<file path="config.mk">
export PLATFORM = asap7
export DESIGN_NAME = alu_issue_ctrl
export DESIGN_NICKNAME = d
export VERILOG_FILES = /design/src/rtl/alu_pkg.sv /design/src/rtl/alu_op_decode.sv /design/src/rtl/alu_issue_ctrl.sv
export SDC_FILE = /design/constraint.sdc
export NUM_CORES = 1
export LEC_CHECK = 0
export BUFFER_PORTS_ARGS = -buffer_cell BUFx4_ASAP7_75t_R
export CORE_MARGIN = 1
export CORE_UTILIZATION = 51
export CORNER = TC
export DETAILED_ROUTE_END_ITERATION = 10
export PLACE_DENSITY = 0.9
export SLEW_MARGIN = 40
export SYNTH_ARGS = -nofsm -noshare
export SYNTH_HDL_FRONTEND = slang
export SYNTH_HIERARCHICAL = 1
export SYNTH_MINIMUM_KEEP_SIZE = 0
export SYNTH_SLANG_ARGS = --single-unit
</file>
<file path="constraint.sdc">
# times in ps, capacitances in fF
create_clock -name clk -period 370 [get_ports clk]
set_clock_uncertainty 5 [all_clocks]
set_input_delay 0 -clock clk [delete_from_list [all_inputs] [get_ports clk]]
set_output_delay 0 -clock clk [all_outputs]
set_load 5 [all_outputs]
</file>
<file path="src/rtl/alu_pkg.sv">
// Shared types and constants for the ALU issue controller.
// Covers opcodes, alu_ctrl encodings, FSM states and the response counter width.
package alu_pkg;

  localparam int OP_COUNT_W = 16;

  typedef enum logic [2:0] {
    OP_AND  = 3'd0,
    OP_OR   = 3'd1,
    OP_ADD  = 3'd2,
    OP_SUB  = 3'd3,
    OP_NOR  = 3'd4,
    OP_NAND = 3'd5,
    OP_SLT  = 3'd6,
    OP_ILL  = 3'd7
  } alu_op_e;

  localparam logic [3:0] CTRL_AND  = 4'b0000;
  localparam logic [3:0] CTRL_OR   = 4'b0001;
  localparam logic [3:0] CTRL_ADD  = 4'b0010;
  localparam logic [3:0] CTRL_SUB  = 4'b0110;
  localparam logic [3:0] CTRL_NOR  = 4'b1100;
  localparam logic [3:0] CTRL_NAND = 4'b1101;
  localparam logic [3:0] CTRL_SLT  = 4'b0111;

  typedef enum logic [1:0] {
    IDLE  = 2'd0,
    ISSUE = 2'd1,
    RESP  = 2'd2
  } state_e;

endpackage

</file>
<file path="src/rtl/alu_op_decode.sv">
// Combinational opcode to alu_ctrl translation.
// Opcode 7 has no ALU encoding and is reported through 'illegal'.
module alu_op_decode
  import alu_pkg::*;
(
  input  logic [2:0] op,
  output logic [3:0] ctrl,
  output logic       illegal
);

  always_comb begin
    ctrl    = CTRL_AND;
    illegal = 1'b0;
    case (op)
      OP_AND:  ctrl = CTRL_AND;
      OP_OR:   ctrl = CTRL_OR;
      OP_ADD:  ctrl = CTRL_ADD;
      OP_SUB:  ctrl = CTRL_SUB;
      OP_NOR:  ctrl = CTRL_NOR;
      OP_NAND: ctrl = CTRL_NAND;
      OP_SLT:  ctrl = CTRL_SLT;
      default: illegal = 1'b1;
    endcase
  end

endmodule

</file>
<file path="src/rtl/alu_issue_ctrl.sv">
// Issue controller for an external 32-bit ALU: one request in flight, registered response.
// Optional compare-hint sideband enabled by defining ALU_ISSUE_CMP_EN.
module alu_issue_ctrl
  import alu_pkg::*;
(
  input  logic                  clk,
  input  logic                  rst_n,
  input  logic                  in_valid,
  output logic                  in_ready,
  input  logic [2:0]            in_op,
  input  logic [31:0]           in_a,
  input  logic [31:0]           in_b,
`ifdef ALU_ISSUE_CMP_EN
  input  logic [2:0]            in_cmp,
  output logic [2:0]            alu_bonus,
`endif
  output logic                  alu_rst_n,
  output logic [31:0]           alu_src1,
  output logic [31:0]           alu_src2,
  output logic [3:0]            alu_ctrl,
  input  logic [31:0]           alu_result,
  input  logic                  alu_zero,
  input  logic                  alu_cout,
  input  logic                  alu_overflow,
  output logic                  out_valid,
  input  logic                  out_ready,
  output logic [31:0]           out_result,
  output logic                  out_zero,
  output logic                  out_cout,
  output logic                  out_overflow,
  output logic                  out_err,
  output logic [OP_COUNT_W-1:0] op_count
);

  state_e     state;
  logic       ready_en;
  logic       is_arith;
  logic [3:0] dec_ctrl;
  logic       dec_illegal;
  logic       accept;
  logic       resp_hs;

  alu_op_decode u_dec (
    .op      (in_op),
    .ctrl    (dec_ctrl),
    .illegal (dec_illegal)
  );

  assign alu_rst_n = rst_n;

  // ready_en keeps in_ready low through reset until the first edge after release
  assign in_ready = ready_en && ((state == IDLE) || ((state == RESP) && out_ready));
  assign accept   = in_valid && in_ready;
  assign resp_hs  = out_valid && out_ready;

  always_ff @(posedge clk or negedge rst_n) begin
    if (!rst_n) begin
      state        <= IDLE;
      ready_en     <= 1'b0;
      is_arith     <= 1'b0;
      alu_src1     <= '0;
      alu_src2     <= '0;
      alu_ctrl     <= '0;
      out_valid    <= 1'b0;
      out_result   <= '0;
      out_zero     <= 1'b0;
      out_cout     <= 1'b0;
      out_overflow <= 1'b0;
      out_err      <= 1'b0;
      op_count     <= '0;
`ifdef ALU_ISSUE_CMP_EN
      alu_bonus    <= '0;
`endif
    end else begin
      ready_en <= 1'b1;
      if (resp_hs && (op_count != {OP_COUNT_W{1'b1}}))
        op_count <= op_count + 1'b1;

      case (state)
        IDLE, RESP: begin
          if ((state == RESP) && out_ready) begin
            out_valid <= 1'b0;
            state     <= IDLE;
          end
          if (accept) begin
            if (dec_illegal) begin
              // illegal opcodes bypass the ALU and respond on the next edge
              out_result   <= '0;
              out_zero     <= 1'b0;
              out_cout     <= 1'b0;
              out_overflow <= 1'b0;
              out_err      <= 1'b1;
              out_valid    <= 1'b1;
              state        <= RESP;
            end else begin
              alu_src1  <= in_a;
              alu_src2  <= in_b;
              alu_ctrl  <= dec_ctrl;
              is_arith  <= (in_op == OP_ADD) || (in_op == OP_SUB);
`ifdef ALU_ISSUE_CMP_EN
              alu_bonus <= (in_op == OP_SLT) ? in_cmp : 3'b000;
`endif
              out_valid <= 1'b0;
              state     <= ISSUE;
            end
          end
        end
        ISSUE: begin
          out_result   <= alu_result;
          out_zero     <= alu_zero;
          out_cout     <= alu_cout && is_arith;
          out_overflow <= alu_overflow;
          out_err      <= 1'b0;
          out_valid    <= 1'b1;
          state        <= RESP;
        end
        default: state <= IDLE;
      endcase
    end
  end

endmodule
</file>
==> results of run 1 <==
[cell families (layout without fill, tap and decap cells)]
kind of cell    after synthesis  count (layout)
flops                       125             125
other cells                   1             126
buf+inv                     162             820
xor+xnor                     13              13
compound gates              123             123
simple gates                108             108
[path summary, 6_finish.rpt]
check	from	endpoint	slack, ps	cells past startpoint
setup / recovery	state[0]	out_result[21]	2	7
hold / removal	rst_n	out_result[10]	3	6
setup reg to reg	state[0]	out_result[21]	2	7
hold reg to reg	op_count[15]	op_count[15]	56	1
max in group asynchronous	rst_n	op_count[12]	293	6
min in group clk	out_ready	op_count[5]	6	6
[cell type report]
cell class | instances | area (um^2)
Inverter | 132 | 5.803
Timing Repair Buffer | 656 | 55.36
Clock buffer | 24 | 4.476
Clock inverter | 8 | 0.6415
Tie cell | 126 | 5.511
Fill cell | 362 | 8.719
Sequential cell | 125 | 47.39
Tap cell | 92 | 2.683
Multi-Input combinational cell | 244 | 24.35
[stage by stage]
stage / hold WS (ps) / area, um^2 / std cells / total power [W]
after floorplan: -26.16 / 85.32 / 657 / 0.0009555
after detailed placement: 26.39 / 109.9 / 955 / 0.001201
final: 3.467 / 146.2 / 1407 / 0.001837
after global routing: -0.3432 / 146.2 / 1407 / 0.001864
after CTS: -57.48 / 129.7 / 1187 / 0.001691
after global placement: 27.11 / 109.9 / 955 / 0.001193
[routing by layer]
metal	vias up	wire length, um	GRT usage, %
M1	3093	-	-
M2	4870	816	28.10
M3	1389	1918	31.74
M4	256	587	5.357
M5	0	317	7.514
M6	0	0	0
M7	-	0	0.2179
[where the power goes]
group / switching [W] / internal, W
Combinational: 0.000443 / 0.000419
Sequential: 0.0000613 / 0.000476
Clock: 0.000182 / 0.000254
[critical path, cell delays in order (launching register included)]
cell and delay (ps):
DFFASRHQNx1_ASAP7_75t_R 82, INVx1_ASAP7_75t_R 23, BUFx3_ASAP7_75t_R 49, AND2x2_ASAP7_75t_R 38
AOI21x1_ASAP7_75t_R 40, BUFx6f_ASAP7_75t_R 41, AO32x1_ASAP7_75t_R 39, BUFx2_ASAP7_75t_R 24
[registers in the layout, indices dropped and copies added (netlist names)]
register and count:
alu_src2 32, op_count 16, alu_src1 32, ready_en 1
out_cout 1, out_valid 1, is_arith 1, state 2
out_err 1, out_zero 1, out_overflow 1, alu_ctrl 4
out_result 32
[synth_stat cells, drive strengths merged]
library cell  number  share of area [%]
OR5                6               0.88
NAND2              3               0.33
DFFASRHQN        125                 59
AOI211             2               0.44
AO32              35                5.1
NOR3               2               0.40
NOR2               5               0.55
OAI21              3               0.44
AOI22              1               0.18
AO21              74                8.1
TIEHI              1              0.055
OA21               5               0.64
OR4                9                1.2
INV              132                7.3
OR3                4               0.44
BUF               30                2.8
AND4               1               0.13
XNOR2             13                2.7
AOI21              2               0.29
AND3               3               0.33
AND2              70                7.7
OA211              1               0.15
OR2                5               0.55
==> run_summary.xml, run 1 <==
<?xml version="1.0" encoding="UTF-8"?>
<metrics>
  <group name="outcome">
    <metric name="outcome" unit="">completed</metric>
  </group>
  <group name="global_routing">
    <metric name="grt_start_max_net_pins" unit="">71</metric>
    <metric name="grt_pass1_wl" unit="um">3862</metric>
    <metric name="grt_pass1_vias" unit="">7363</metric>
    <metric name="track_usage" unit="%">14.86</metric>
    <metric name="grt_overflow_total" unit="">0</metric>
  </group>
  <group name="yosys">
    <metric name="yosys.area_share.adder" unit="%">0</metric>
    <metric name="post_synth_and_or_nand_nor_area_fraction" unit="%">12.42</metric>
    <metric name="synthesis.instances" unit="">532</metric>
    <metric name="yosysSeqAreaShare" unit="%">59.34</metric>
    <metric name="yosys.area_share.xor_xnor" unit="%">2.702</metric>
    <metric name="synth-compound-area-share" unit="%">15.37</metric>
    <metric name="yosys_register_bits" unit="">125</metric>
    <metric name="ys.warnings.count" unit="">33</metric>
    <metric name="largest_family_of_logic_cells_by_synthesized_area" unit="">compound AO/OA/AOI/OAI gates</metric>
    <metric name="synth.distinct_cells" unit="">28</metric>
    <metric name="netlist_area" unit="um^2">79.86</metric>
    <metric name="postSynthAreaPerCell" unit="um^2">0.1501</metric>
  </group>
  <group name="setup_path">
    <metric name="path_max_fanout" unit="">37</metric>
    <metric name="worst_setup_path_class" unit="">flip-flop to flip-flop</metric>
    <metric name="cp_data_required_time" unit="ps">430</metric>
    <metric name="startpoint_type" unit="">flip-flop</metric>
    <metric name="worstSetupEndpointType" unit="">flip-flop</metric>
    <metric name="crit_arrival" unit="ps">429</metric>
  </group>
  <group name="routing">
    <metric name="route.antenna.remaining_nets" unit="">0</metric>
    <metric name="via_count" unit="">9608</metric>
    <metric name="post-route-drc-count" unit="">0</metric>
    <metric name="vias_per_cell" unit="">6.829</metric>
    <metric name="detail_route.iter0.violations" unit="">350</metric>
    <metric name="drtPass1Iterations" unit="">4</metric>
    <metric name="drt-wirelength-per-cell" unit="um">2.587</metric>
    <metric name="route.final.wire_length" unit="um">3640</metric>
  </group>
  <group name="timing">
    <metric name="unrepaired_setup_endpoints_after_global_routing" unit="">no</metric>
    <metric name="min_period_over_period" unit="%">99.48</metric>
    <metric name="total_negative_slack_for_setup_checks" unit="ps">0</metric>
    <metric name="max_slew_violation_total_from_the_final_report" unit="">0</metric>
    <metric name="fmax" unit="GHz">2.717</metric>
    <metric name="max_slew.worst_pin.slew" unit="ps">144.3</metric>
    <metric name="final.setup.worst_slack" unit="ps">1.933</metric>
    <metric name="worst_slew_margin_rel" unit="%">54.89</metric>
    <metric name="final.min_clock_period" unit="ps">368.1</metric>
    <metric name="timing.final.setup_violations" unit="">0</metric>
    <metric name="hold_viol_final" unit="">0</metric>
  </group>
  <group name="die">
    <metric name="floorplan.initialDensity" unit="%">51.54</metric>
    <metric name="die_area" unit="um^2">210.6</metric>
    <metric name="io_pins" unit="">229</metric>
    <metric name="die-width" unit="um">14.51</metric>
    <metric name="die_height" unit="um">14.51</metric>
    <metric name="rows" unit="">46</metric>
    <metric name="core" unit="um^2">154.9</metric>
  </group>
  <group name="cts">
    <metric name="cts_buffers" unit="">17</metric>
    <metric name="cts_tree" unit="">built</metric>
    <metric name="max-clock-path-buffers" unit="">2</metric>
    <metric name="sinks_on_the_clock_net" unit="">125</metric>
    <metric name="cts.hold.buffers_added" unit="">200</metric>
    <metric name="post_cts_setup_driven_buffer_insertion_count" unit="">0</metric>
    <metric name="cts_htree_levels" unit="">4</metric>
    <metric name="cts.reportedPaths.clkPinSlew" unit="ps">17</metric>
    <metric name="clock-root-buffer" unit="">BUFx4_ASAP7_75t_R</metric>
    <metric name="clkLatencyLatePin" unit="ps">85</metric>
  </group>
  <group name="cells_and_area">
    <metric name="fin_util" unit="%">94.37</metric>
    <metric name="flow.area_growth_from_synthesis" unit="%">83.09</metric>
    <metric name="ant_cells" unit="">0</metric>
    <metric name="layout_common_cells" unit="">BUFx2_ASAP7_75t_R, BUFx4_ASAP7_75t_R, INVx1_ASAP7_75t_R</metric>
    <metric name="nets" unit="">1408</metric>
    <metric name="final_layout_size_suffix_gt1_share" unit="%">59.32</metric>
    <metric name="most_common_library_cell_in_the_layout_ignoring_fill_and_taps" unit="">BUFx2_ASAP7_75t_R</metric>
  </group>
  <group name="place">
    <metric name="gp_routability_congestion" unit="">0.5725</metric>
    <metric name="preCtsSetupSlack" unit="ps">56.54</metric>
    <metric name="final_hpwl_dp" unit="um">1387</metric>
    <metric name="place.port_buffers" unit="">228</metric>
  </group>
  <group name="pwr">
    <metric name="pd_cells" unit="mW/mm^2">12570</metric>
    <metric name="worst_ir_drop_vdd" unit="V">0.005122</metric>
    <metric name="cellLeakagePower" unit="nW">113.4</metric>
  </group>
  <group name="flow_run">
    <metric name="drv_cap" unit="">0</metric>
  </group>
  <group name="hold_path">
    <metric name="hold_wc_path_type" unit="">input port to async pin</metric>
  </group>
</metrics>
Power figures use the tool's default switching activity.
==> inputs of run 2 (changes only) <==
--- a/config.mk
+++ b/config.mk
@@ -5,9 +5,10 @@
 export SDC_FILE = /design/constraint.sdc
 export NUM_CORES = 1
 export LEC_CHECK = 0
+export ABC_AREA = 1
 export BUFFER_PORTS_ARGS = -buffer_cell BUFx4_ASAP7_75t_R
 export CORE_MARGIN = 1
-export CORE_UTILIZATION = 51
+export CORE_UTILIZATION = 52
 export CORNER = TC
 export DETAILED_ROUTE_END_ITERATION = 10
 export PLACE_DENSITY = 0.9
==> run 2 against run 1 <==
  * The flow now finishes with violations (hold timing)
  * Register-to-register slack better by 40 ps
  * Flip-flop and latch count stayed put
  * Final cell count is 4.9% higher
  * Total power is 4.3% lower
  * Global-route usage is 1.1 points lower
  * Utilization is 3.2 points lower
  * Critical path depth is 1 higher
  * Cell area is 2.6% higher
  * Via count is 5.5% lower
  * Fmax is 12% higher
  * Routed wire length is 9.3% lower
  * Critical path type unchanged
  * Highest routed layer unchanged
==> run_summary.xml, run 2 <==
<?xml version="1.0" encoding="UTF-8"?>
<metrics>
  <group name="cells_and_area">
    <metric name="flow.area_growth_from_synthesis" unit="%">70.96</metric>
    <metric name="post_layout_nonfiller_instances" unit="">1476</metric>
    <metric name="fin_util" unit="%">91.20</metric>
    <metric name="fill_cells" unit="">475</metric>
    <metric name="final_layout_size_suffix_gt1_share" unit="%">49.71</metric>
    <metric name="total_area_of_multi_input_combinational_cells" unit="um^2">30.11</metric>
    <metric name="ant_cells" unit="">0</metric>
    <metric name="layout_common_cells" unit="">BUFx2_ASAP7_75t_R, BUFx4_ASAP7_75t_R, INVx1_ASAP7_75t_R</metric>
    <metric name="biggestRegsByFlops" unit="">alu_src1 (32), alu_src2 (32), out_result (32)</metric>
    <metric name="most_common_library_cell_in_the_layout_ignoring_fill_and_taps" unit="">BUFx2_ASAP7_75t_R</metric>
    <metric name="register_area" unit="um^2">47.39</metric>
    <metric name="nets" unit="">1477</metric>
  </group>
  <group name="die">
    <metric name="core" unit="um^2">164.5</metric>
    <metric name="die_area" unit="um^2">224.6</metric>
    <metric name="rows" unit="">47</metric>
    <metric name="die-width" unit="um">14.99</metric>
    <metric name="floorplan.initialDensity" unit="%">53.34</metric>
    <metric name="die_height" unit="um">14.99</metric>
    <metric name="io_pins" unit="">229</metric>
  </group>
  <group name="global_routing">
    <metric name="grt_start_max_net_pins" unit="">100</metric>
    <metric name="grt_overflow_total" unit="">0</metric>
    <metric name="grt_pass1_wl" unit="um">3905</metric>
    <metric name="track_usage" unit="%">13.78</metric>
    <metric name="grt_pass1_vias" unit="">7634</metric>
  </group>
  <group name="flow_run">
    <metric name="drv_cap" unit="">0</metric>
  </group>
  <group name="setup_path">
    <metric name="cp_common_cell" unit="">NOR2x2_ASAP7_75t_R</metric>
    <metric name="startpoint_type" unit="">flip-flop</metric>
    <metric name="cp_top_family" unit="">simple AND/OR/NAND/NOR gates</metric>
    <metric name="r2r_slack" unit="ps">42</metric>
    <metric name="crit_path_cell_trace" unit="">INVx2 &gt; NOR2x2 &gt; NAND3x2 &gt; NOR2x2 &gt; BUFx10 &gt; NOR2x1 &gt; AO21x1 &gt; BUFx2</metric>
    <metric name="worstSetupEndpointType" unit="">flip-flop</metric>
    <metric name="path_max_fanout" unit="">99</metric>
    <metric name="max_stage_delay" unit="ps">72</metric>
    <metric name="cpMaxStageDelayCell" unit="">DFFASRHQNx1_ASAP7_75t_R</metric>
    <metric name="path_buf_inv" unit="">3</metric>
    <metric name="cp_data_required_time" unit="ps">429</metric>
    <metric name="crit_arrival" unit="ps">386</metric>
    <metric name="worst_setup_path_class" unit="">flip-flop to flip-flop</metric>
  </group>
  <group name="yosys">
    <metric name="yosysSeqAreaShare" unit="%">54.01</metric>
    <metric name="ys.warnings.count" unit="">33</metric>
    <metric name="netlist_area" unit="um^2">87.73</metric>
    <metric name="synth_top_area_share" unit="%">54.01</metric>
    <metric name="synth.distinct_cells" unit="">24</metric>
    <metric name="postSynthAreaPerCell" unit="um^2">0.1377</metric>
    <metric name="synth_async_sr_flop_share" unit="%">100.0</metric>
    <metric name="post_synth_most_frequent_cells" unit="">INVx1_ASAP7_75t_R, NOR2x1_ASAP7_75t_R, DFFASRHQNx1_ASAP7_75t_R</metric>
    <metric name="yosysMostFrequentCell" unit="">INVx1_ASAP7_75t_R</metric>
    <metric name="yosys_register_bits" unit="">125</metric>
    <metric name="synthTopCellsByArea" unit="">DFFASRHQNx1_ASAP7_75t_R, NOR2x1_ASAP7_75t_R, AO21x1_ASAP7_75t_R</metric>
    <metric name="synthesis.instances" unit="">637</metric>
    <metric name="synth_flop_cell" unit="">DFFASRHQNx1_ASAP7_75t_R</metric>
    <metric name="yosysTopAreaCell" unit="">DFFASRHQNx1_ASAP7_75t_R</metric>
  </group>
  <group name="timing">
    <metric name="unrepaired_setup_endpoints_after_global_routing" unit="">no</metric>
    <metric name="total_negative_slack_for_setup_checks" unit="ps">0</metric>
    <metric name="hold_viol_final" unit="">1</metric>
    <metric name="worst_slew_margin_rel" unit="%">48.90</metric>
    <metric name="max_slew_violation_total_from_the_final_report" unit="">0</metric>
    <metric name="worst_hold_slack" unit="ps">-2.240</metric>
    <metric name="max_slew.worst_pin.slew" unit="ps">163.5</metric>
    <metric name="min_period_over_period" unit="%">88.58</metric>
    <metric name="final.min_clock_period" unit="ps">327.7</metric>
    <metric name="fmax" unit="GHz">3.051</metric>
    <metric name="timing.final.setup_violations" unit="">0</metric>
  </group>
  <group name="routing">
    <metric name="post-route-drc-count" unit="">0</metric>
    <metric name="route.antenna.remaining_nets" unit="">0</metric>
    <metric name="vias_per_cell" unit="">6.149</metric>
    <metric name="drtPass1Iterations" unit="">4</metric>
    <metric name="drt-wirelength-per-cell" unit="um">2.238</metric>
    <metric name="route.final.wire_length" unit="um">3303</metric>
    <metric name="via_count" unit="">9076</metric>
    <metric name="detail_route.iter0.violations" unit="">230</metric>
  </group>
  <group name="cts">
    <metric name="cts_buffers" unit="">17</metric>
    <metric name="sinks_on_the_clock_net" unit="">125</metric>
    <metric name="clkLatencyLatePin" unit="ps">83</metric>
    <metric name="cts_htree_levels" unit="">4</metric>
    <metric name="clock-root-buffer" unit="">BUFx4_ASAP7_75t_R</metric>
    <metric name="max-clock-path-buffers" unit="">2</metric>
    <metric name="cts.reportedPaths.clkPinSlew" unit="ps">16</metric>
    <metric name="cts_tree" unit="">built</metric>
  </group>
  <group name="pwr">
    <metric name="worst_ir_drop_vdd" unit="V">0.004336</metric>
    <metric name="pd_cells" unit="mW/mm^2">11720</metric>
    <metric name="cellLeakagePower" unit="nW">114.4</metric>
  </group>
  <group name="hold_path">
    <metric name="hold_wc_path_type" unit="">input port to async pin</metric>
  </group>
  <group name="place">
    <metric name="numPlacedInstances" unit="">1064</metric>
    <metric name="final_hpwl_dp" unit="um">1420</metric>
    <metric name="gp_routability_congestion" unit="">0.5674</metric>
    <metric name="place.port_buffers" unit="">228</metric>
  </group>
  <group name="outcome">
    <metric name="violated_checks" unit="">hold timing</metric>
    <metric name="outcome" unit="">finished with violations</metric>
  </group>
</metrics>
==> run 2: through the flow <==
stage               power [W]  hold WS, ps  cell area (um^2)  setup slack [ps]
finish               0.001758       -2.240             150.0             42.26
global route         0.001793       0.3877             150.0             30.63
CTS                  0.001677       -44.54             138.2             66.18
detailed placement   0.001186        19.67             117.1             80.15
global placement     0.001177        19.37             117.1             82.44
floorplan           0.0009507       -26.16             93.20             117.7
==> run 2: worst reg2reg max path, delay by kind of cell, from the launching register on <==
kind,cells,stage delay (ps)
AOI/OAI and AO/OA,1,23
DFF,1,72
and+or+nand+nor,4,120
buffers and inverters,3,89
==> run 2: repair_timing <==
action,4_1_cts,5_1_grt
hold endpoints to repair,160,102
setup buffers,0,0
hold buffers,220,162
resized for setup,0,0
==> run 2: path summary, 6_finish.rpt <==
| check | startpoint | to | depth (start not counted) |
|---|---|---|---|
| max reg2reg | state[0] | alu_src2[27] | 8 |
| min in group clk | in_op[1] | alu_ctrl[3] | 5 |
| max | state[0] | alu_src2[27] | 8 |
| min | rst_n | out_result[6] | 5 |
| max in group asynchronous | rst_n | alu_src2[29] | 6 |
| min reg2reg | out_cout | out_cout | 1 |
==> run 2: where the power goes <==
group	total, W	internal (W)	switching [W]
Combinational	0.000784	0.000365	0.000420
Clock	0.000426	0.000259	0.000167
Sequential	0.000547	0.000469	0.0000778
Total	0.00176	0.00109	0.000665
==> run 2: per-layer routing <==
layer  wire length [um]  track usage, %  up-vias
M1                    -               -     3204
M2                  888           28.04     4691
M3                 1754           28.74      989
M4                  477           5.644      192
M5                  182           5.181        0
M6                    0               0        0
M7                    0               0        -
==> run 2: final cells by class <==
cell class | instances | share of cell area, %
inverters | 168 | 4.987
clock inverters | 4 | 0.2139
clock buffers | 26 | 3.130
flip-flops and latches | 125 | 31.59
well taps | 94 | 1.828
tie cells | 126 | 3.675
repair buffers | 615 | 34.50
multi-input cells | 318 | 20.07
==> run 2: cell families (layout without fill, tap and decap cells) <==
| group | Yosys count | in the layout | synth area share [%] |
|---|---|---|---|
| other cells | 1 | 126 | 0.04986 |
| compound gates | 129 | 129 | 13.54 |
| xor+xnor | 10 | 10 | 1.828 |
| simple gates | 179 | 179 | 18.95 |
| flops | 125 | 125 | 54.01 |
| buf+inv | 193 | 813 | 11.62 |
==> inputs of run 3 (changes only) <==
--- a/config.mk
+++ b/config.mk
@@ -11,7 +11,7 @@
 export CORE_UTILIZATION = 52
 export CORNER = TC
 export DETAILED_ROUTE_END_ITERATION = 10
-export PLACE_DENSITY = 0.9
+export PLACE_DENSITY = 0.82
 export SLEW_MARGIN = 40
 export SYNTH_ARGS = -nofsm -noshare
 export SYNTH_HDL_FRONTEND = slang
==> run 3 against run 2 <==
  * The flow now finishes without violations
  * Die area stayed put
  * Hold slack better by 6.4 ps
  * Cell area is 0.38% higher
  * Global-route usage is 0.56 points lower
  * Utilization is 0.35 points higher
  * Critical path depth stayed put
  * Highest routed layer is now M7
==> run_summary.xml, run 3 (synthesis gave the netlist of run 2 again) <==
<?xml version="1.0" encoding="UTF-8"?>
<metrics>
  <group name="outcome">
    <metric name="outcome" unit="">completed</metric>
  </group>
  <group name="die">
    <metric name="die-width" unit="um">14.99</metric>
    <metric name="io_pins" unit="">229</metric>
    <metric name="floorplan.initialDensity" unit="%">53.34</metric>
    <metric name="die_area" unit="um^2">224.6</metric>
    <metric name="core" unit="um^2">164.5</metric>
    <metric name="rows" unit="">47</metric>
    <metric name="die_height" unit="um">14.99</metric>
  </group>
  <group name="cts">
    <metric name="cts_htree_levels" unit="">4</metric>
    <metric name="cts.reportedPaths.clkPinSlew" unit="ps">15</metric>
    <metric name="post_cts_resize_count" unit="">0</metric>
    <metric name="cts_tree" unit="">built</metric>
    <metric name="clock-root-buffer" unit="">BUFx4_ASAP7_75t_R</metric>
    <metric name="sinks_on_the_clock_net" unit="">125</metric>
    <metric name="post_cts_setup_driven_buffer_insertion_count" unit="">0</metric>
    <metric name="cts_buffers" unit="">17</metric>
    <metric name="max-clock-path-buffers" unit="">2</metric>
    <metric name="clkLatencyLatePin" unit="ps">83</metric>
  </group>
  <group name="global_routing">
    <metric name="grt_start_max_net_pins" unit="">50</metric>
    <metric name="grt_pass1_wl" unit="um">3783</metric>
    <metric name="grt_overflow_total" unit="">0</metric>
    <metric name="track_usage" unit="%">13.22</metric>
    <metric name="grt_pass1_vias" unit="">7553</metric>
  </group>
  <group name="setup_path">
    <metric name="worstSetupEndpointType" unit="">flip-flop</metric>
    <metric name="r2r.worst_path.cells" unit="">8</metric>
    <metric name="crit_arrival" unit="ps">369</metric>
    <metric name="timing.rr.start" unit="">state[1]</metric>
    <metric name="cpMaxStageDelayCell" unit="">DFFASRHQNx1_ASAP7_75t_R</metric>
    <metric name="max_stage_delay" unit="ps">88</metric>
    <metric name="crit_path_cell_trace" unit="">INVx3 &gt; NAND2x2 &gt; NAND3x2 &gt; NOR2x2 &gt; BUFx6f &gt; NOR2x1 &gt; AO21x1 &gt; BUFx2</metric>
    <metric name="regToRegEndpoint" unit="">alu_src1[21]</metric>
    <metric name="worst_setup_path_class" unit="">flip-flop to flip-flop</metric>
    <metric name="cp_data_required_time" unit="ps">430</metric>
    <metric name="startpoint_type" unit="">flip-flop</metric>
    <metric name="r2r_slack" unit="ps">61</metric>
    <metric name="path_max_fanout" unit="">42</metric>
  </group>
  <group name="routing">
    <metric name="drt-wirelength-per-cell" unit="um">2.134</metric>
    <metric name="drt-m2-wl" unit="um">862</metric>
    <metric name="route.final.wire_length" unit="um">3165</metric>
    <metric name="topRoutingLayerUsed" unit="">M7</metric>
    <metric name="via_count" unit="">9213</metric>
    <metric name="detail_route.iter0.violations" unit="">241</metric>
    <metric name="drtPass1Iterations" unit="">4</metric>
    <metric name="wl_m4" unit="um">486</metric>
    <metric name="post-route-drc-count" unit="">0</metric>
    <metric name="vias_per_cell" unit="">6.212</metric>
    <metric name="routed-wl-m3" unit="um">1653</metric>
    <metric name="route.antenna.remaining_nets" unit="">0</metric>
  </group>
  <group name="cells_and_area">
    <metric name="ant_cells" unit="">0</metric>
    <metric name="biggestRegsByFlops" unit="">alu_src1 (32), alu_src2 (32), out_result (32)</metric>
    <metric name="final_layout_size_suffix_gt1_share" unit="%">49.96</metric>
    <metric name="most_common_library_cell_in_the_layout_ignoring_fill_and_taps" unit="">BUFx2_ASAP7_75t_R</metric>
    <metric name="layout_common_cells" unit="">BUFx2_ASAP7_75t_R, BUFx4_ASAP7_75t_R, INVx1_ASAP7_75t_R</metric>
    <metric name="flow.area_growth_from_synthesis" unit="%">71.61</metric>
    <metric name="nets" unit="">1482</metric>
    <metric name="fill_cells" unit="">456</metric>
  </group>
  <group name="timing">
    <metric name="fmax" unit="GHz">3.234</metric>
    <metric name="final.min_clock_period" unit="ps">309.2</metric>
    <metric name="hold_viol_final" unit="">0</metric>
    <metric name="final.setup.worst_slack" unit="ps">60.76</metric>
    <metric name="max_slew_violation_total_from_the_final_report" unit="">0</metric>
    <metric name="min_period_over_period" unit="%">83.58</metric>
    <metric name="timing.final.setup_violations" unit="">0</metric>
    <metric name="total_negative_slack_for_setup_checks" unit="ps">0</metric>
    <metric name="max_slew.worst_pin.slew" unit="ps">169.0</metric>
    <metric name="worst_slew_margin_rel" unit="%">47.19</metric>
    <metric name="unrepaired_setup_endpoints_after_global_routing" unit="">no</metric>
  </group>
  <group name="hold_path">
    <metric name="min_to" unit="">out_cout</metric>
    <metric name="whs_path_depth" unit="">7</metric>
    <metric name="hold_wc_path_type" unit="">input port to flip-flop</metric>
    <metric name="worstHoldStart" unit="">alu_cout</metric>
  </group>
  <group name="place">
    <metric name="final_hpwl_dp" unit="um">1421</metric>
    <metric name="preCtsSetupSlack" unit="ps">78.66</metric>
    <metric name="place.port_buffers" unit="">228</metric>
    <metric name="gp_routability_congestion" unit="">0.5691</metric>
  </group>
  <group name="flow_run">
    <metric name="drv_cap" unit="">0</metric>
  </group>
  <group name="pwr">
    <metric name="cellLeakagePower" unit="nW">115.2</metric>
    <metric name="worst_ir_drop_vdd" unit="V">0.004247</metric>
    <metric name="pd_cells" unit="mW/mm^2">11690</metric>
  </group>
</metrics>
run 3: cell count changes in the layout (fill, tap and decap cells not counted):
cell and change:
BUFx6f_ASAP7_75t_R +3, BUFx8_ASAP7_75t_R -3, INVx5_ASAP7_75t_R +3, INVx3_ASAP7_75t_R +2
INVx4_ASAP7_75t_R +1, INVx6_ASAP7_75t_R +1
run 3: how the worst max path moves through the flow:
stage	slack, ps	from	cells after the start	endpoint
2_1_floorplan	118	op_count[4]	6	op_count[10]
3_3_place_gp	81	state[0]	6	out_cout
3_5_place_dp	79	state[0]	6	out_cout
4_1_cts	81	state[0]	6	out_cout
5_1_grt	57	state[1]	8	alu_src2[19]
6_report	61	state[1]	8	alu_src1[21]
run 3: layer usage:
metal / GRT usage, % / up-vias
M7: 0 / -
M6: 0 / 2
M5: 4.817 / 2
M4: 5.836 / 181
M3: 27.79 / 1105
M2: 26.34 / 4707
M1: - / 3216
run 3: layout make-up:
class	instances	area (um^2)	share of cell area, %
clock inverter	11	0.9769	0.6488
tap	94	2.741	1.821
tie	126	5.511	3.661
multi-input combinational	318	30.11	20.00
sequential	125	47.39	31.47
inverter	168	7.480	4.968
clock buffer	21	4.155	2.760
timing repair buffer	620	52.20	34.67
run 3: stage by stage:
| stage | hold slack (ps) | std cells | power [W] | util, % | instance area, um^2 |
|---|---|---|---|---|---|
| after CTS | -45.35 | 1318 | 0.001683 | 84.22 | 138.5 |
| after global routing | 2.275 | 1483 | 0.001798 | 91.54 | 150.6 |
| final | 4.140 | 1483 | 0.001760 | 91.54 | 150.6 |
| after global placement | 22.71 | 1066 | 0.001180 | 71.35 | 117.3 |
| after floorplan | -26.16 | 762 | 0.0009507 | - | 93.20 |
| after detailed placement | 23.32 | 1066 | 0.001187 | 71.35 | 117.3 |
run 3: repair_timing:
item                                    CTS  global route
hold endpoints to repair                164           103
hold buffers                            220           165
endpoints found under the setup margin    0             0
run 3: critical path, delay by kind of cell, from the launching register on:
family / cells / cell delay [ps]
AOI/OAI and AO/OA: 1 / 22
buffers and inverters: 3 / 76
DFF: 1 / 88
and+or+nand+nor: 4 / 81
run 3: where the power goes:
part | total, W | leakage [nW] | internal [W] | switching, W
Clock | 0.000432 | 7.34 | 0.000246 | 0.000186
Sequential | 0.000544 | 21.1 | 0.000469 | 0.0000751
Combinational | 0.000784 | 86.8 | 0.000366 | 0.000418
